===== src/rtl/vc_arbiter.sv =====
// Weighted round-robin scheduler between two virtual-channel FIFOs.
// It stalls on destination backpressure and forwards each popped word two cycles after its pop.
module vc_arbiter #(
    parameter int BITNUMBER = 5,
    parameter int CNT_W     = 4,
    parameter int WEIGHT0   = 2,
    parameter int WEIGHT1   = 1
) (
    input  logic                 clk,
    input  logic                 reset,
    input  logic                 empty_vc0,
    input  logic                 empty_vc1,
    input  logic [BITNUMBER-1:0] data_vc0,
    input  logic [BITNUMBER-1:0] data_vc1,
    input  logic                 almost_full_d0,
    input  logic                 almost_full_d1,
    output logic                 pop_vc0,
    output logic                 pop_vc1,
    output logic                 valid_out,
    output logic [BITNUMBER-1:0] data_out,
    output logic                 dest_sel,
    output logic                 active_vc
);

    typedef enum logic [1:0] {IDLE, GRANT0, GRANT1, STALL} state_t;

    localparam logic [CNT_W-1:0] CNT_MAX = {CNT_W{1'b1}};
    localparam logic [CNT_W-1:0] W0      = CNT_W'(WEIGHT0);
    localparam logic [CNT_W-1:0] W1      = CNT_W'(WEIGHT1);

    state_t           state_reg;
    logic [CNT_W-1:0] cnt_reg;
    logic             last_reg;
    logic             pipe_valid_reg;
    logic             pipe_sel_reg;
    logic             stall;
    logic [CNT_W-1:0] cnt_inc;

    assign stall     = almost_full_d0 | almost_full_d1;
    assign pop_vc0   = (state_reg == GRANT0) & ~empty_vc0 & ~stall;
    assign pop_vc1   = (state_reg == GRANT1) & ~empty_vc1 & ~stall;
    assign active_vc = (state_reg == GRANT1) | ((state_reg == STALL) & last_reg);
    // Saturating count; >= lets a counter that grew past the weight while alone still hand over.
    assign cnt_inc   = (cnt_reg == CNT_MAX) ? cnt_reg : cnt_reg + 1'b1;

    always_ff @(posedge clk or posedge reset) begin
        if (reset) begin
            state_reg <= IDLE;
            cnt_reg   <= '0;
            last_reg  <= 1'b0;
        end else begin
            case (state_reg)
                IDLE: begin
                    if (stall)           state_reg <= STALL;
                    else if (!empty_vc0) state_reg <= GRANT0;
                    else if (!empty_vc1) state_reg <= GRANT1;
                end
                GRANT0: begin
                    if (stall) begin
                        state_reg <= STALL;
                        last_reg  <= 1'b0;
                    end else if (!empty_vc0) begin
                        if (cnt_inc >= W0 && !empty_vc1) begin
                            state_reg <= GRANT1;
                            cnt_reg   <= '0;
                        end else begin
                            cnt_reg <= cnt_inc;
                        end
                    end else if (!empty_vc1) begin
                        state_reg <= GRANT1;
                        cnt_reg   <= '0;
                    end else begin
                        state_reg <= IDLE;
                        cnt_reg   <= '0;
                    end
                end
                GRANT1: begin
                    if (stall) begin
                        state_reg <= STALL;
                        last_reg  <= 1'b1;
                    end else if (!empty_vc1) begin
                        if (cnt_inc >= W1 && !empty_vc0) begin
                            state_reg <= GRANT0;
                            cnt_reg   <= '0;
                        end else begin
                            cnt_reg <= cnt_inc;
                        end
                    end else if (!empty_vc0) begin
                        state_reg <= GRANT0;
                        cnt_reg   <= '0;
                    end else begin
                        state_reg <= IDLE;
                        cnt_reg   <= '0;
                    end
                end
                default: begin
                    // Return to the interrupted VC keeps its count; any other exit restarts it.
                    if (!stall) begin
                        if (!last_reg && !empty_vc0) begin
                            state_reg <= GRANT0;
                        end else if (last_reg && !empty_vc1) begin
                            state_reg <= GRANT1;
                        end else if (!last_reg && !empty_vc1) begin
                            state_reg <= GRANT1;
                            last_reg  <= 1'b1;
                            cnt_reg   <= '0;
                        end else if (last_reg && !empty_vc0) begin
                            state_reg <= GRANT0;
                            last_reg  <= 1'b0;
                            cnt_reg   <= '0;
                        end else begin
                            state_reg <= IDLE;
                            cnt_reg   <= '0;
                        end
                    end
                end
            endcase
        end
    end

    // The pop is remembered for one cycle so the word is taken when the FIFO presents it.
    always_ff @(posedge clk or posedge reset) begin
        if (reset) begin
            pipe_valid_reg <= 1'b0;
            pipe_sel_reg   <= 1'b0;
            valid_out      <= 1'b0;
            data_out       <= '0;
            dest_sel       <= 1'b0;
        end else begin
            pipe_valid_reg <= pop_vc0 | pop_vc1;
            pipe_sel_reg   <= pop_vc1;
            valid_out      <= pipe_valid_reg;
            if (pipe_valid_reg) begin
                data_out <= pipe_sel_reg ? data_vc1 : data_vc0;
                dest_sel <= pipe_sel_reg ? data_vc1[BITNUMBER-1] : data_vc0[BITNUMBER-1];
            end
        end
    end

endmodule

===== config.mk =====
export PLATFORM = asap7
export DESIGN_NAME = vc_arbiter
export DESIGN_NICKNAME = d
export VERILOG_FILES = /design/src/rtl/vc_arbiter.sv
export SDC_FILE = /design/constraint.sdc
export NUM_CORES = 1
export LEC_CHECK = 0
export ABC_CLOCK_PERIOD_IN_PS = 320
export BUFFER_PORTS_ARGS = -buffer_cell BUFx2_ASAP7_75t_R
export CORE_MARGIN = 1
export CORE_UTILIZATION = 58
export CORNER = BC
export DETAILED_ROUTE_END_ITERATION = 8
export PLACE_DENSITY = 0.85
export SETUP_SLACK_MARGIN = 15.0
export SLEW_MARGIN = 10
export SYNTH_ARGS = -nofsm -noshare
export SYNTH_HDL_FRONTEND = slang
export SYNTH_SLANG_ARGS = --single-unit

===== constraint.sdc =====
# times in ps, capacitances in fF
create_clock -name clk -period 320 [get_ports clk]
set_input_delay 0 -clock clk [delete_from_list [all_inputs] [get_ports clk]]
set_output_delay 0 -clock clk [all_outputs]
set_load 1 [all_outputs]

===== asap7_excerpts/config.mk =====
# Excerpt of asap7/config.mk
# The design's config.mk overrides what is set with ?=.
export DONT_USE_CELLS          = *x1p*_ASAP7* *xp*_ASAP7*
export DONT_USE_CELLS          += SDF* ICG*
export MIN_ROUTING_LAYER       ?= M2
export MIN_CLK_ROUTING_LAYER   ?= M4
export MAX_ROUTING_LAYER       ?= M7

===== asap7_excerpts/tech.lef =====
# Excerpt of asap7/lef/asap7_tech_1x_201209.lef
LAYER M2
  TYPE ROUTING ;
  DIRECTION HORIZONTAL ;
  WIDTH 0.018 ;
  PITCH 0.045 0.036 ;
END M2
LAYER M3
  TYPE ROUTING ;
  DIRECTION VERTICAL ;
  PITCH 0.036 ;
  WIDTH 0.018 ;
END M3
LAYER M4
  TYPE ROUTING ;
  DIRECTION HORIZONTAL ;
  PITCH 0.048 ;
  WIDTH 0.024 ;
END M4
LAYER M5
  TYPE ROUTING ;
  DIRECTION VERTICAL ;
  PITCH 0.048 ;
  WIDTH 0.024 ;
END M5
LAYER M6
  TYPE ROUTING ;
  DIRECTION HORIZONTAL ;
  PITCH 0.064 ;
  WIDTH 0.032 ;
END M6
LAYER M7
  TYPE ROUTING ;
  DIRECTION VERTICAL ;
  PITCH 0.064 ;
  WIDTH 0.032 ;
  TYPE ROUTING ;
  DIRECTION VERTICAL ;
END M7
# Excerpt of asap7/lef/asap7sc7p5t_28_R_1x_220121a.lef
SITE asap7sc7p5t
  CLASS CORE ;
  SIZE 0.054 BY 0.270 ;
END asap7sc7p5t

===== asap7_excerpts/setRC.tcl =====
# Excerpt of asap7/setRC.tcl
# Resistance in kohm and capacitance in fF, per um of wire. Final timing uses extracted values instead.
set_layer_rc -layer M2 -resistance 4.62311E-02 -capacitance 1.84542E-01
set_layer_rc -layer M3 -resistance 3.63251E-02 -capacitance 1.53955E-01
set_layer_rc -layer M4 -resistance 2.03083E-02 -capacitance 1.89434E-01
set_layer_rc -layer M5 -resistance 1.93005E-02 -capacitance 1.71593E-01
set_layer_rc -layer M6 -resistance 1.18619E-02 -capacitance 1.76146E-01
set_layer_rc -layer M7 -resistance 1.25311E-02 -capacitance 1.47030E-01
set_wire_rc -signal -resistance 3.23151E-02 -capacitance 1.73323E-01
set_wire_rc -clock -resistance 5.13971E-02 -capacitance 1.44549E-01

===== asap7_excerpts/cells.lib =====
/* Parts of the Liberty data used for synthesis and timing (excerpt, values as in the source). It
   holds, for a selection of cell families, the type with the most instances after synthesis (run
   1). It also covers part of the worst setup path after layout (run 1). Some of that path's arcs
   have their delay table, in full. Of an arc's conditions, only those that set its delay on the
   path are kept. All files have the units and conditions of the first. Everything else is left out.
   */
/* asap7/lib/NLDM/asap7sc7p5t_AO_RVT_FF_nldm_211120.lib.gz */
library (asap7sc7p5t_AO_RVT_FF_nldm_211120) {
  delay_model : table_lookup;
  capacitive_load_unit (1,ff);
  leakage_power_unit : "1pW";
  time_unit : "1ps";
  voltage_unit : "1V";
  nom_temperature : 0;
  nom_voltage : 0.77;
  operating_conditions (PVT_0P77V_0C) {
    process : 1;
    temperature : 0;
    voltage : 0.77;
  }
  cell (AO21x1_ASAP7_75t_R) {
    area : 0.08748;
    leakage_power () {
      value : 82.0151;
    }
    pin (Y) {
      direction : output;
      function : "(A1 * A2) + (B)";
    }
    pin (A1) {
      direction : input;
      capacitance : 0.620008;
      rise_capacitance : 0.620008;
      fall_capacitance : 0.611597;
    }
    pin (A2) {
      direction : input;
      capacitance : 0.634173;
      rise_capacitance : 0.634173;
      fall_capacitance : 0.634001;
    }
    pin (B) {
      direction : input;
      capacitance : 0.634463;
      rise_capacitance : 0.626818;
      fall_capacitance : 0.634463;
    }
  }
}
/* asap7/lib/NLDM/asap7sc7p5t_INVBUF_RVT_FF_nldm_220122.lib.gz */
library (asap7sc7p5t_INVBUF_RVT_FF_nldm_211120) {
  lu_table_template (delay_template_7x7_x1) {
    variable_1 : input_net_transition;
    variable_2 : total_output_net_capacitance;
  }
  cell (INVx1_ASAP7_75t_R) {
    area : 0.04374;
    leakage_power () {
      value : 32.6162;
    }
    pin (Y) {
      direction : output;
      function : "!A";
      timing () {
        related_pin : "A";
        timing_sense : negative_unate;
        timing_type : combinational;
        cell_fall (delay_template_7x7_x1) {
          index_1 ("5, 10, 20, 40, 80, 160, 320");
          index_2 ("0.72, 1.44, 2.88, 5.76, 11.52, 23.04, 46.08");
          values ( \
            "4.69356, 6.37879, 9.72935, 16.3992, 29.7051, 56.2699, 109.458", \
            "5.91043, 7.93671, 11.3697, 17.9746, 31.2557, 57.8164, 110.967", \
            "7.4414, 10.1602, 14.3589, 21.2492, 34.4354, 61.0358, 114.182", \
            "9.35102, 13.0167, 18.6943, 27.2499, 40.9069, 67.4718, 120.526", \
            "11.6061, 16.525, 24.021, 35.6269, 53.035, 80.1167, 133.667", \
            "14.0438, 20.6049, 30.6629, 45.8437, 69.4384, 104.651, 159.314", \
            "15.9662, 24.7547, 38.2493, 58.9832, 90.5531, 137.12, 207.424" \
          );
        }
      }
    }
    pin (A) {
      direction : input;
      capacitance : 0.683716;
      rise_capacitance : 0.683678;
      fall_capacitance : 0.683716;
    }
  }
}
/* asap7/lib/NLDM/asap7sc7p5t_OA_RVT_FF_nldm_211120.lib.gz */
library (asap7sc7p5t_OA_RVT_FF_nldm_211120) {
  lu_table_template (delay_template_7x7_x1) {
    variable_1 : input_net_transition;
    variable_2 : total_output_net_capacitance;
  }
  cell (OA211x2_ASAP7_75t_R) {
    area : 0.11664;
    pin (Y) {
      direction : output;
      function : "(A1 * B * C) + (A2 * B * C)";
      timing () {
        related_pin : "B";
        timing_sense : positive_unate;
        timing_type : combinational;
        when : "(A1 * A2 * C)";
        cell_fall (delay_template_7x7_x1) {
          index_1 ("5, 10, 20, 40, 80, 160, 320");
          index_2 ("1.44, 2.88, 5.76, 11.52, 23.04, 46.08, 92.16");
          values ( \
            "25.5709, 28.4498, 33.0229, 40.6906, 54.6497, 81.6411, 135.344", \
            "27.1545, 30.0301, 34.6137, 42.2793, 56.2518, 83.2508, 136.919", \
            "30.2822, 33.1619, 37.7473, 45.4664, 59.4371, 86.4662, 140.152", \
            "37.2423, 40.0897, 44.6696, 52.339, 66.1468, 93.1346, 146.809", \
            "48.6831, 51.7503, 56.5542, 64.3494, 78.3568, 105.297, 158.872", \
            "65.2794, 68.6959, 73.9071, 82.1731, 96.3258, 123.216, 176.919", \
            "90.0987, 93.9446, 99.7867, 108.586, 123.282, 150.49, 204.032" \
          );
        }
      }
    }
    pin (A1) {
      direction : input;
      capacitance : 0.541166;
      rise_capacitance : 0.536639;
      fall_capacitance : 0.541166;
    }
    pin (A2) {
      direction : input;
      capacitance : 0.570419;
      rise_capacitance : 0.570067;
      fall_capacitance : 0.570419;
    }
    pin (B) {
      direction : input;
      capacitance : 0.437017;
      rise_capacitance : 0.437017;
      fall_capacitance : 0.430291;
    }
    pin (C) {
      direction : input;
      capacitance : 0.447261;
      rise_capacitance : 0.447261;
      fall_capacitance : 0.439142;
    }
  }
}
/* asap7/lib/NLDM/asap7sc7p5t_SIMPLE_RVT_FF_nldm_211120.lib.gz */
library (asap7sc7p5t_SIMPLE_RVT_FF_nldm_250407) {
  lu_table_template (delay_template_7x7) {
    variable_1 : input_net_transition;
    variable_2 : total_output_net_capacitance;
  }
  cell (AND2x2_ASAP7_75t_R) {
    area : 0.08748;
    cell_leakage_power : 91.3895;
    leakage_power () {
      value : 91.3895;
    }
    pin (Y) {
      direction : output;
      function : "(A * B)";
    }
    pin (A) {
      direction : input;
      capacitance : 0.565527;
      rise_capacitance : 0.565527;
      fall_capacitance : 0.554236;
    }
    pin (B) {
      direction : input;
      capacitance : 0.577011;
      rise_capacitance : 0.576139;
      fall_capacitance : 0.577011;
    }
  }
  cell (NOR2x1_ASAP7_75t_R) {
    area : 0.08748;
    pin (Y) {
      direction : output;
      function : "(!A * !B)";
      timing () {
        related_pin : "A";
        timing_sense : negative_unate;
        timing_type : combinational;
        cell_rise (delay_template_7x7) {
          index_1 ("5, 10, 20, 40, 80, 160, 320");
          index_2 ("0.72, 1.44, 2.88, 5.76, 11.52, 23.04, 46.08");
          values ( \
            "6.86443, 8.7756, 12.5136, 19.903, 34.6269, 64.0376, 122.84", \
            "8.09743, 10.0696, 13.8263, 21.2394, 35.9857, 65.4102, 124.214", \
            "9.68593, 12.0373, 16.2116, 23.694, 38.4751, 67.9067, 126.715", \
            "11.8207, 14.7139, 19.708, 28.227, 43.2802, 72.8003, 131.671", \
            "14.3046, 18.1744, 24.5239, 34.8944, 52.2046, 82.3969, 141.324", \
            "17.0951, 22.3245, 30.7872, 44.084, 65.2124, 100.05, 160.623", \
            "20.6172, 27.5904, 38.7637, 56.2782, 83.3718, 126.063, 195.986" \
          );
        }
      }
    }
    pin (A) {
      direction : input;
      capacitance : 1.08944;
      rise_capacitance : 1.05275;
      fall_capacitance : 1.08944;
    }
    pin (B) {
      direction : input;
      capacitance : 1.10419;
      rise_capacitance : 1.10419;
      fall_capacitance : 1.10223;
    }
  }
}
/* asap7/lib/NLDM/asap7sc7p5t_SEQ_RVT_FF_nldm_220123.lib */
library (asap7sc7p5t_SEQ_RVT_FF_nldm_220123) {
  cell (DFFASRHQNx1_ASAP7_75t_R) {
    area : 0.37908;
    leakage_power () {
      value : 190.671;
    }
    pin (QN) {
      direction : output;
      function : "IQN";
    }
    pin (CLK) {
      direction : input;
      capacitance : 0.503152;
      rise_capacitance : 0.503152;
      fall_capacitance : 0.502958;
    }
    pin (D) {
      direction : input;
      capacitance : 0.623429;
      rise_capacitance : 0.623429;
      fall_capacitance : 0.620511;
    }
    pin (RESETN) {
      direction : input;
      capacitance : 0.802909;
      rise_capacitance : 0.802909;
      fall_capacitance : 0.800303;
    }
    pin (SETN) {
      direction : input;
      capacitance : 1.16446;
      rise_capacitance : 1.16211;
      fall_capacitance : 1.16446;
    }
    ff (IQN,IQNN) {
      clear : "!SETN";
      clocked_on : "CLK";
      next_state : "!D";
      preset : "!RESETN";
    }
  }
}

Use of the excerpt's cells after synthesis (run 1)
{"cell_type": "AO21x1", "n": 16, "total_area_um2": 1.400}
{"cell_type": "DFFASRHQNx1", "n": 15, "total_area_um2": 5.686}
{"cell_type": "AND2x2", "n": 14, "total_area_um2": 1.225}
{"cell_type": "INVx1", "n": 13, "total_area_um2": 0.569}
{"cell_type": "NOR2x1", "n": 5, "total_area_um2": 0.437}
{"cell_type": "OA211x2", "n": 4, "total_area_um2": 0.467}
{"cell_type": "other types (22)", "n": 49, "total_area_um2": 5.205}
{"cell_type": "all cells", "n": 116, "total_area_um2": 14.988}

Slew, load and delay along the final worst setup path (run 1)
With extracted wires. A load is pins plus wire; the timer also models wire resistance, so a delay can differ from the table's value at that load.
{"block": "layout_launch", "path_type": "register to register", "launch_clk_at_ps": 31.5}
{"cell_type": "DFFASRHQNx1", "pins": "CLK to QN", "edges": "rise to rise", "input_wire_delay_ps": 0.0, "input_slew_ps": 20.1, "fanout": 13, "output_load_fF": 10.61, "arc_delay_ps": 72.8}
{"cell_type": "INVx1", "pins": "A to Y", "edges": "rise to fall", "input_wire_delay_ps": 2.7, "input_slew_ps": 76.1, "fanout": 6, "output_load_fF": 4.52, "arc_delay_ps": 29.8}
{"cell_type": "OA211x2", "pins": "B to Y", "edges": "fall to fall", "input_wire_delay_ps": 0.2, "input_slew_ps": 40.8, "fanout": 1, "output_load_fF": 0.74, "arc_delay_ps": 36.1}
{"cell_type": "OA211x2", "pins": "A2 to Y", "edges": "fall to fall", "input_wire_delay_ps": 0.1, "input_slew_ps": 9.4, "fanout": 2, "output_load_fF": 1.84, "arc_delay_ps": 24.2}
{"cell_type": "NOR2x1", "pins": "A to Y", "edges": "fall to rise", "input_wire_delay_ps": 0.1, "input_slew_ps": 13.1, "fanout": 2, "output_load_fF": 1.44, "arc_delay_ps": 10.6}
{"cell_type": "AO21x2", "pins": "A1 to Y", "edges": "rise to rise", "input_wire_delay_ps": 0.1, "input_slew_ps": 12.8, "fanout": 1, "output_load_fF": 0.77, "arc_delay_ps": 15.2}
{"block": "layout_capture", "t_arrival_ps": 223.4, "required_ps": 341.3, "slack_ps": 117.9}

==> run summary, run 1 <==
Outcome: finished, final reports clean
Actual slew at the worst max-slew pin: 91.4 ps
# Max-Cap Violations: 0
Pins Over Slew Limit: 0
Leakage: 0.00927 uW
Worst Hold Class: in2reg
Cell count after synthesis: 116
Via density: 5.85
P&R area growth vs syn: 25.2%
Fin crit share: 63.1%
Bufs on Longest Clock Path: 2
Row count: 18
Final Util: 76.9%
# clock sinks: 15
Synth warn: 1
CP Capture Type: flop
#FFs+latches synth: 15
Largest net degree at the start of global routing: 16
PD cells: 19,100 nW/um^2
Chip Width: 7.08 um
Worst skew pair latency: 32 ps
Register area share after synthesis: 37.9%
WL final: 268 um
Routability cong.: 0.515
Post-route minimum period: 202 ps
Routed Antenna Nets: 0
Initial core utilization: 61.4%
Residual DRC: 0
Die Height: 7.08 um
Final setup violating endpoints: 0
Via Count: 1,158
Fraction of final layout cells sized beyond drive strength 1: 46.3%
Nets: 179
Average cell area after synthesis: 0.129 um^2
Fin Setup TNS: 0 ps
Vias in the first global route: 1,127
Fin. Hold Viols: 0
Number of distinct library cells after synthesis: 28
Number of instances in the placed design: 185
Max Clock Skew: 2.71 ps
Global route overflow: 0
CP required: 341 ps
IO Port Bufs: 25
Multi-input gate area: 7.81 um^2
Worst VDD drop: 7270 uV
Max FO, Critical Path: 13
Fmax: 4.95 GHz
Slew HR: 71.4%
Diode count: 0
Critical path class: reg2reg
Critical path arrival: 223 ps
Number of flip-flops in the largest register: 5
Critical Path Source Type: flop
IO Pins: 26
Total GRT Usage: 7.25%
Wire per inst: 1.35 um
Starting DRC count in detailed routing: 35
Fill cells: 132
CTS Buf Count: 3
Synthesized cell area: 15.0 um^2
Hpwl dp: 206 um
TritonCTS clock tree: done
Unrepaired setup endpoints after global routing: no
CTS root buffer: BUFx2
Clock-pin slew on the worst setup and hold paths: 20 ps
Htree depth: 1
FF/Latch Area: 5.69 um^2
Cts repair resizes: 0
Die ar.: 50.2 um^2
Post-route insts no fill: 198
DRT Pass-1 Iters: 2
Core ar.: 24.4 um^2
Global-route wire length before repair: 471 um
-- per-layer routing --
metal | wire (um) | share of wire [%] | GRT usage [%]
M2 | 93 | 35 | 15.9
M3 | 130 | 49 | 14.0
M4 | 24 | 9.0 | 1.84
M5 | 19 | 7.1 | 3.92
M6 | 0 | 0 | 0
M7 | 0 | 0 | 0
-- placed cells by master (no fill, tap or decap) --
cell	Yosys	routed
BUFx2	1	38
AO21x1	16	16
DFFASRHQNx1	15	15
TIEHIx1	1	15
AND2x2	14	14
INVx1	13	13
OA21x2	9	9
NOR2x1	5	5
NAND2x1	5	5
OA211x2	4	4
AOI21x1	4	4
OR3x1	4	4
AND3x1	4	4
INVx2	2	2
AND4x2	2	2
AOI22x1	2	2
OA33x2	2	2
OR2x2	1	1
NOR3x2	1	1
OR4x1	1	1
INVx5	1	1
AND4x1	1	1
AO21x2	1	1
AO221x1	1	1
OAI21x1	1	1
-- logic make-up (layout without fill, tap and decap cells) --
logic type / Yosys count / after routing / synth area share [%]
other: 1 / 15 / 0.292
buffers and inverters: 22 / 54 / 9.63
AND/OR/NAND/NOR: 38 / 38 / 24.1
AO/OA/AOI/OAI: 40 / 40 / 28.0
flip-flops: 15 / 15 / 37.9
-- area by class of cell --
type                    count  share of cell area (%)
flip-flops and latches     15                    30.3
well taps                  36                    5.59
inverters                  16                    4.20
tie cells                  15                    3.50
multi-input cells          78                    41.6
clock buffers               4                    1.55
repair buffers             34                    13.2
-- cell usage after synthesis --
| library cell | n | area share (%) |
|---|---|---|
| AO21x1 | 16 | 9.3 |
| DFFASRHQNx1 | 15 | 38 |
| AND2x2 | 14 | 8.2 |
| INVx1 | 13 | 3.8 |
| OA21x2 | 9 | 6.1 |
| NAND2x1 | 5 | 2.9 |
| NOR2x1 | 5 | 2.9 |
| AND3x1 | 4 | 2.3 |
| AOI21x1 | 4 | 3.1 |
| OA211x2 | 4 | 3.1 |
| OR3x1 | 4 | 2.3 |
| BUFx4f | 3 | 2.3 |
| AND4x2 | 2 | 1.6 |
| AOI22x1 | 2 | 1.9 |
| INVx2 | 2 | 0.78 |
| OA33x2 | 2 | 1.9 |
| AND4x1 | 1 | 0.68 |
| AO21x2 | 1 | 0.68 |
| AO221x1 | 1 | 0.97 |
| BUFx2 | 1 | 0.49 |
| BUFx3 | 1 | 0.58 |
| BUFx6f | 1 | 0.97 |
| INVx5 | 1 | 0.68 |
| NOR3x2 | 1 | 1.9 |
| OAI21x1 | 1 | 0.78 |
| OR2x2 | 1 | 0.58 |
| OR4x1 | 1 | 0.68 |
| TIEHIx1 | 1 | 0.29 |
-- through the flow --
step / total power (uW) / instance area, um^2 / hold WS (ps) / setup WS, ps
3_3_place_gp: 315 / 17.8 / 22.2 / 127
2_1_floorplan: 294 / 15.6 / 5.52 / 159
6_report: 358 / 18.8 / 2.13 / 118
5_1_grt: 373 / 18.8 / 0.757 / 113
4_1_cts: 358 / 18.8 / 1.39 / 121
3_5_place_dp: 318 / 17.8 / 23.0 / 122
-- where the power goes --
part | internal [uW] | switching, uW
clock network | 16.7 | 22.4
logic | 104 | 80.3
registers | 95.6 | 38.4
total | 217 | 141
-- path summary, 6_finish.rpt --
path | startpoint | end | slack (ps) | cells past startpoint
worst max-delay path | state_reg[0] | state_reg[0] | 118 | 5
worst min-delay path | data_vc0[0] | data_out[0] | 2 | 4
worst max register to register | state_reg[0] | state_reg[0] | 118 | 5
worst min register to register | cnt_reg[0] | cnt_reg[0] | 47 | 1
max in group asynchronous | reset | pipe_valid_reg | 292 | 4
min in group asynchronous | reset | data_out[0] | 10 | 4
-- critical path, stage by stage, from the launching register on --
cell and delay [ps]:
DFFASRHQNx1 73, INVx1 30, OA211x2 36, OA211x2 24
NOR2x1 11, AO21x2 15
-- what timing repair did --
action | 4_1_cts | 5_1_grt
endpoints found under the hold margin | 22 | 0
setup buffers | 0 | 0
hold buffers | 9 | 0
Note: power is estimated with default switching activity, not from simulation.
==> run 2: changes to the inputs <==
--- a/config.mk
+++ b/config.mk
@@ -5,13 +5,14 @@
 export SDC_FILE = /design/constraint.sdc
 export NUM_CORES = 1
 export LEC_CHECK = 0
-export ABC_CLOCK_PERIOD_IN_PS = 320
+export ABC_AREA = 1
+export ABC_CLOCK_PERIOD_IN_PS = 200
 export BUFFER_PORTS_ARGS = -buffer_cell BUFx2_ASAP7_75t_R
 export CORE_MARGIN = 1
-export CORE_UTILIZATION = 58
+export CORE_UTILIZATION = 56
 export CORNER = BC
 export DETAILED_ROUTE_END_ITERATION = 8
-export PLACE_DENSITY = 0.85
+export PLACE_DENSITY = 0.81
 export SETUP_SLACK_MARGIN = 15.0
 export SLEW_MARGIN = 10
 export SYNTH_ARGS = -nofsm -noshare
==> constraint.sdc (replaced) <==
# times in ps, capacitances in fF
create_clock -name clk -period 200 [get_ports clk]
set_input_delay 0 -clock clk [delete_from_list [all_inputs] [get_ports clk]]
set_output_delay 0 -clock clk [all_outputs]
set_load 1 [all_outputs]
==> run summary, run 2 <==
# clock sinks: 15
Fin. Hold Viols: 0
Average cell area after synthesis: 0.129 um^2
Vias in the first global route: 1,244
Post-route insts no fill: 237
P&R area growth vs syn: 27.2%
Fin crit share: 86.5%
Yosys top cell by area: DFFASRHQNx1
Outcome: finished, final reports clean
Number of instances in the placed design: 210
Asr flop ratio synth: 100%
Cts repair resizes: 0
Slew HR: 71.2%
Chip Width: 7.62 um
Die ar.: 58.1 um^2
Cell count after synthesis: 137
CTS root buffer: BUFx2
Final setup violating endpoints: 0
Die Height: 7.62 um
Synthesized cell area: 17.7 um^2
Global-route wire length before repair: 554 um
Worst Hold Class: in2reg
Htree depth: 1
# Max-Cap Violations: 0
Most frequent cell after synthesis: NAND2x1
Worst VDD drop: 19,400 uV
Synth top cells by count: NAND2x1 (19), INVx1 (17), DFFASRHQNx1 (15)
Critical path arrival: 193 ps
Starting DRC count in detailed routing: 21
Fmax: 5.78 GHz
Worst skew pair latency: 31 ps
Diode count: 0
Max FO, Critical Path: 7
Most common cell after layout, fill and taps aside: BUFx2
Most frequent cells in the layout: BUFx2 (51), NAND2x1 (19), INVx1 (17)
Unrepaired setup endpoints after global routing: no
Pins Over Slew Limit: 0
Synth warn: 1
CP required: 220 ps
Core ar.: 30.0 um^2
CP Capture Type: flop
Row count: 20
IO Port Bufs: 25
M4 WL post-DR: 33 um
Critical path class: reg2reg
Fraction of final layout cells sized beyond drive strength 1: 41.1%
WL final: 325 um
M3 Wirelength: 158 um
Critical Path Source Type: flop
Total power: 679 uW
Bufs on Longest Clock Path: 2
DRT Pass-1 Iters: 2
Initial core utilization: 58.9%
PD cells: 30,200 nW/um^2
Actual slew at the worst max-slew pin: 92.1 ps
Min Hold Slack: 3.85 ps
Clock-pin slew on the worst setup and hold paths: 19 ps
Ys flop type: DFFASRHQNx1
CTS Buf Count: 3
TritonCTS clock tree: done
Post-route minimum period: 173 ps
Number of distinct library cells after synthesis: 24
Nets: 214
Via density: 5.50
Residual DRC: 0
Max Clock Skew: 2.34 ps
DRT M2 WL: 126 um
Total GRT Usage: 7.25%
Global route overflow: 0
Hpwl dp: 238 um
Routability cong.: 0.489
Post-synth top area share: 32.1%
#FFs+latches synth: 15
IO Pins: 26
Routed Antenna Nets: 0
Largest net degree at the start of global routing: 16
Wire per inst: 1.37 um
Number of flip-flops in the largest register: 5
Via Count: 1,304
Fin Setup TNS: 0 ps
Register area share after synthesis: 32.1%
Leakage: 0.0115 uW
Area contributors post-synth: DFFASRHQNx1 (32%), NAND2x1 (9.4%), AOI21x1 (7.9%), AOI22x1 (4.9%), NOR2x1 (4.9%)
run 2: cell types whose count changed after synthesis, moves of 6 or more:
| cell | delta |
|---|---|
| NAND2x1 | +14 |
| AND2x2 | -8 |
| AO21x1 | -8 |
| AOI21x1 | +8 |
| OAI21x1 | +6 |
run 2: kinds of logic after synthesis:
group                  after synthesis  synth area share [%]
AO/OA/AOI/OAI                       40                  25.5
buffers and inverters               31                  12.3
flip-flops                          15                  32.1
other                                1                 0.247
AND/OR/NAND/NOR                     50                  29.9
run 2: cell type report:
class                           instances  area (um^2)
Clock buffer                            4        0.292
Fill cell                             150         7.52
Inverter                               23         1.17
Multi-Input combinational cell         90         9.80
Sequential cell                        15         5.69
Tap cell                               40         1.17
Tie cell                               15        0.656
Timing Repair Buffer                   50         3.75
run 2: path summary, 6_finish.rpt:
path	to	slack, ps	depth (start not counted)	startpoint
max	state_reg[0]	27	8	state_reg[1]
min	pipe_valid_reg	4	3	almost_full_d1
max reg2reg	state_reg[0]	27	8	state_reg[1]
min reg2reg	last_reg	48	1	last_reg
max in group asynchronous	cnt_reg[2]	172	4	reset
min in group asynchronous	data_out[3]	9	4	reset
run 2: through the flow:
| stage | setup slack [ps] | cell area, um^2 | util [%] |
|---|---|---|---|
| floorplan | 38.3 | 18.3 | - |
| detailed placement | 19.7 | 20.5 | 68.2 |
| global placement | 25.5 | 20.5 | 68.2 |
| CTS | 16.7 | 22.4 | 74.5 |
| global route | 22.5 | 22.5 | 75.0 |
| finish | 27.1 | 22.5 | 75.0 |
run 2: routing by layer:
| metal | share of wire, % | vias up | track usage [%] |
|---|---|---|---|
| M7 | 0 | - | 0 |
| M6 | 0 | 0 | 0 |
| M5 | 2.2 | 0 | 2.38 |
| M4 | 10 | 7 | 1.55 |
| M3 | 49 | 77 | 14.4 |
| M2 | 39 | 683 | 17.1 |
| M1 | - | 537 | - |
run 2: what timing repair did:
action	in CTS	in global routing
setup buffers	0	1
hold buffers	22	0
hold endpoints to repair	20	0
endpoints found under the setup margin	0	6
run 2: worst max-delay path, cell delays in order, from the launching register on:
cell	delay [ps]
DFFASRHQNx1	41
BUFx3	24
INVx3	12
NOR3x1	17
NAND2x1	20
INVx2	10
OAI21x1	14
AOI21x1	12
NOR2x2	8
run 2: power breakdown:
| group | internal (uW) | switching [uW] | total, uW |
|---|---|---|---|
| logic | 189 | 239 | 428 |
| registers | 151 | 39.1 | 190 |
| clock network | 26.6 | 34.4 | 61.0 |
| total | 367 | 312 | 679 |
==> run 3: changes to the inputs <==
--- a/config.mk
+++ b/config.mk
@@ -9,10 +9,10 @@
 export ABC_CLOCK_PERIOD_IN_PS = 200
 export BUFFER_PORTS_ARGS = -buffer_cell BUFx2_ASAP7_75t_R
 export CORE_MARGIN = 1
-export CORE_UTILIZATION = 56
+export CORE_UTILIZATION = 34
 export CORNER = BC
 export DETAILED_ROUTE_END_ITERATION = 8
-export PLACE_DENSITY = 0.81
+export PLACE_DENSITY = 0.55
 export SETUP_SLACK_MARGIN = 15.0
 export SLEW_MARGIN = 10
 export SYNTH_ARGS = -nofsm -noshare
==> run summary, run 3 (synthesis results as in run 2) <==
Outcome: finished, final reports clean
Unrepaired setup endpoints after global routing: no
Final setup violating endpoints: 0
Worst skew pair latency: 32 ps
Diode count: 0
Share of power burned in registers: 26.9%
Routed Antenna Nets: 0
Sw Pwr: 310 uW
Initial core utilization: 35.1%
Via Count: 1,277
Pint: 394 uW
Slowest stage delay, CP: 42 ps
WL final: 303 um
Fill cells: 257
FF/Latch Area: 5.69 um^2
Worst R2R Setup Slack: 28 ps
Die Height: 9.22 um
Fin crit share: 86.0%
# clock sinks: 15
IO Port Bufs: 25
Die ar.: 84.9 um^2
Post-route minimum period: 172 ps
Gate power share: 60.3%
Starting DRC count in detailed routing: 20
Via density: 5.13
Slew HR: 71.2%
Pins Over Slew Limit: 0
Core ar.: 50.4 um^2
Hpwl dp: 246 um
Fin Setup TNS: 0 ps
Worst Hold Class: in2reg
Number of flip-flops in the largest register: 5
Min Hold Slack: 1.88 ps
DRT Pass-1 Iters: 2
Chip Width: 9.22 um
Area of placed instances: 20.8 um^2
TritonCTS clock tree: done
IO Pins: 26
Global-route wire length before repair: 538 um
Max Clock Skew: 2.43 ps
Nets: 214
Total power: 704 uW
Global route overflow: 0
Fraction of final layout cells sized beyond drive strength 1: 41.1%
CTS root buffer: BUFx2
# Max-Cap Violations: 0
Critical path arrival: 192 ps
Clock-pin slew on the worst setup and hold paths: 20 ps
Routability cong.: 0.522
CP Capture Type: flop
Total GRT Usage: 4.66%
Fin. Hold Viols: 0
Row count: 26
Max FO, Critical Path: 7
Switching Fraction: 44.0%
CTS Buf Count: 3
Most common cell after layout, fill and taps aside: BUFx2
Leakage: 0.0117 uW
Wire per inst: 1.22 um
Crit path cell chain: BUFx3 > INVx3 > NOR3x1 > NAND2x1 > INVx2 > OAI21x1 > AOI21x1 > NOR2x2
Multi-input gate area: 9.80 um^2
Fmax: 5.82 GHz
Most frequent cells in the layout: BUFx2 (50), NAND2x1 (19), INVx1 (17)
Vias in the first global route: 1,231
Design area: 23.0 um^2
Largest net degree at the start of global routing: 16
CP required: 220 ps
Bufs on Longest Clock Path: 2
PD cells: 30,600 nW/um^2
Clock power frac: 12.8%
Actual slew at the worst max-slew pin: 92.1 ps
Residual DRC: 0
P&R area growth vs syn: 30.1%
Htree depth: 1
CP max-delay cell: DFFASRHQNx1
Critical path class: reg2reg
Critical Path Source Type: flop
Worst VDD drop: 5180 uV
==> run 3: cell types whose count changed in the layout (fill, tap and decap cells not counted) <==
cell,change
BUFx12,+1
BUFx2,-1
==> run 3: worst max-delay path, delay by kind of cell, from the launching register on <==
family / cells / cell delay [ps]
AOI/OAI and AO/OA: 2 / 26
and+or+nand+nor: 3 / 45
DFF: 1 / 42
buffers and inverters: 3 / 46
==> run 3: what timing repair did <==
| action | in CTS | in global routing |
|---|---|---|
| gates resized for setup | 0 | 0 |
| setup buffers | 0 | 1 |
| setup endpoints to repair | 0 | 4 |
| hold buffers | 22 | 0 |
| endpoints found under the hold margin | 20 | 0 |
==> run 3: metrics by stage <==
step	setup slack, ps	instances	utilization [%]
3_3_place_gp	23.4	222	41.3
5_1_grt	21.1	249	45.7
4_1_cts	15.1	248	45.4
2_1_floorplan	38.3	151	-
3_5_place_dp	20.2	222	41.3
6_report	28.0	249	45.7
==> run 3: final timing paths <==
kind                           startpoint             end  depth (start not counted)
max                          state_reg[1]    state_reg[0]                          8
min                        almost_full_d1  pipe_valid_reg                          3
max reg2reg                  state_reg[1]    state_reg[0]                          8
min reg2reg                      last_reg        last_reg                          1
max in group asynchronous           reset    state_reg[1]                          4
min in group asynchronous           reset       valid_out                          4
==> run 3: power by group through the flow <==
stage / sequential, uW / clock [uW] / combinational, uW
floorplan: 186 / 0 / 352
global placement: 202 / 0 / 380
detailed placement: 202 / 0 / 379
CTS: 200 / 92.6 / 409
global route: 192 / 95.9 / 447
finish: 189 / 90.2 / 424
==> run 3: cell type report <==
cell class                 count  area share (%)
multi-input combinational     90            42.6
timing repair buffer          50            16.3
tap                           52            6.59
inverter                      23            5.07
tie                           15            2.85
sequential                    15            24.7
clock buffer                   4            1.96
==> run 3: routing by layer <==
| layer | vias to the layer above | wire length (um) | GRT usage (%) |
|---|---|---|---|
| M7 | - | 0 | 0 |
| M6 | 0 | 0 | 0 |
| M5 | 0 | 6 | 1.69 |
| M4 | 9 | 21 | 0.903 |
| M3 | 52 | 150 | 9.33 |
| M2 | 679 | 125 | 10.7 |
| M1 | 537 | - | - |
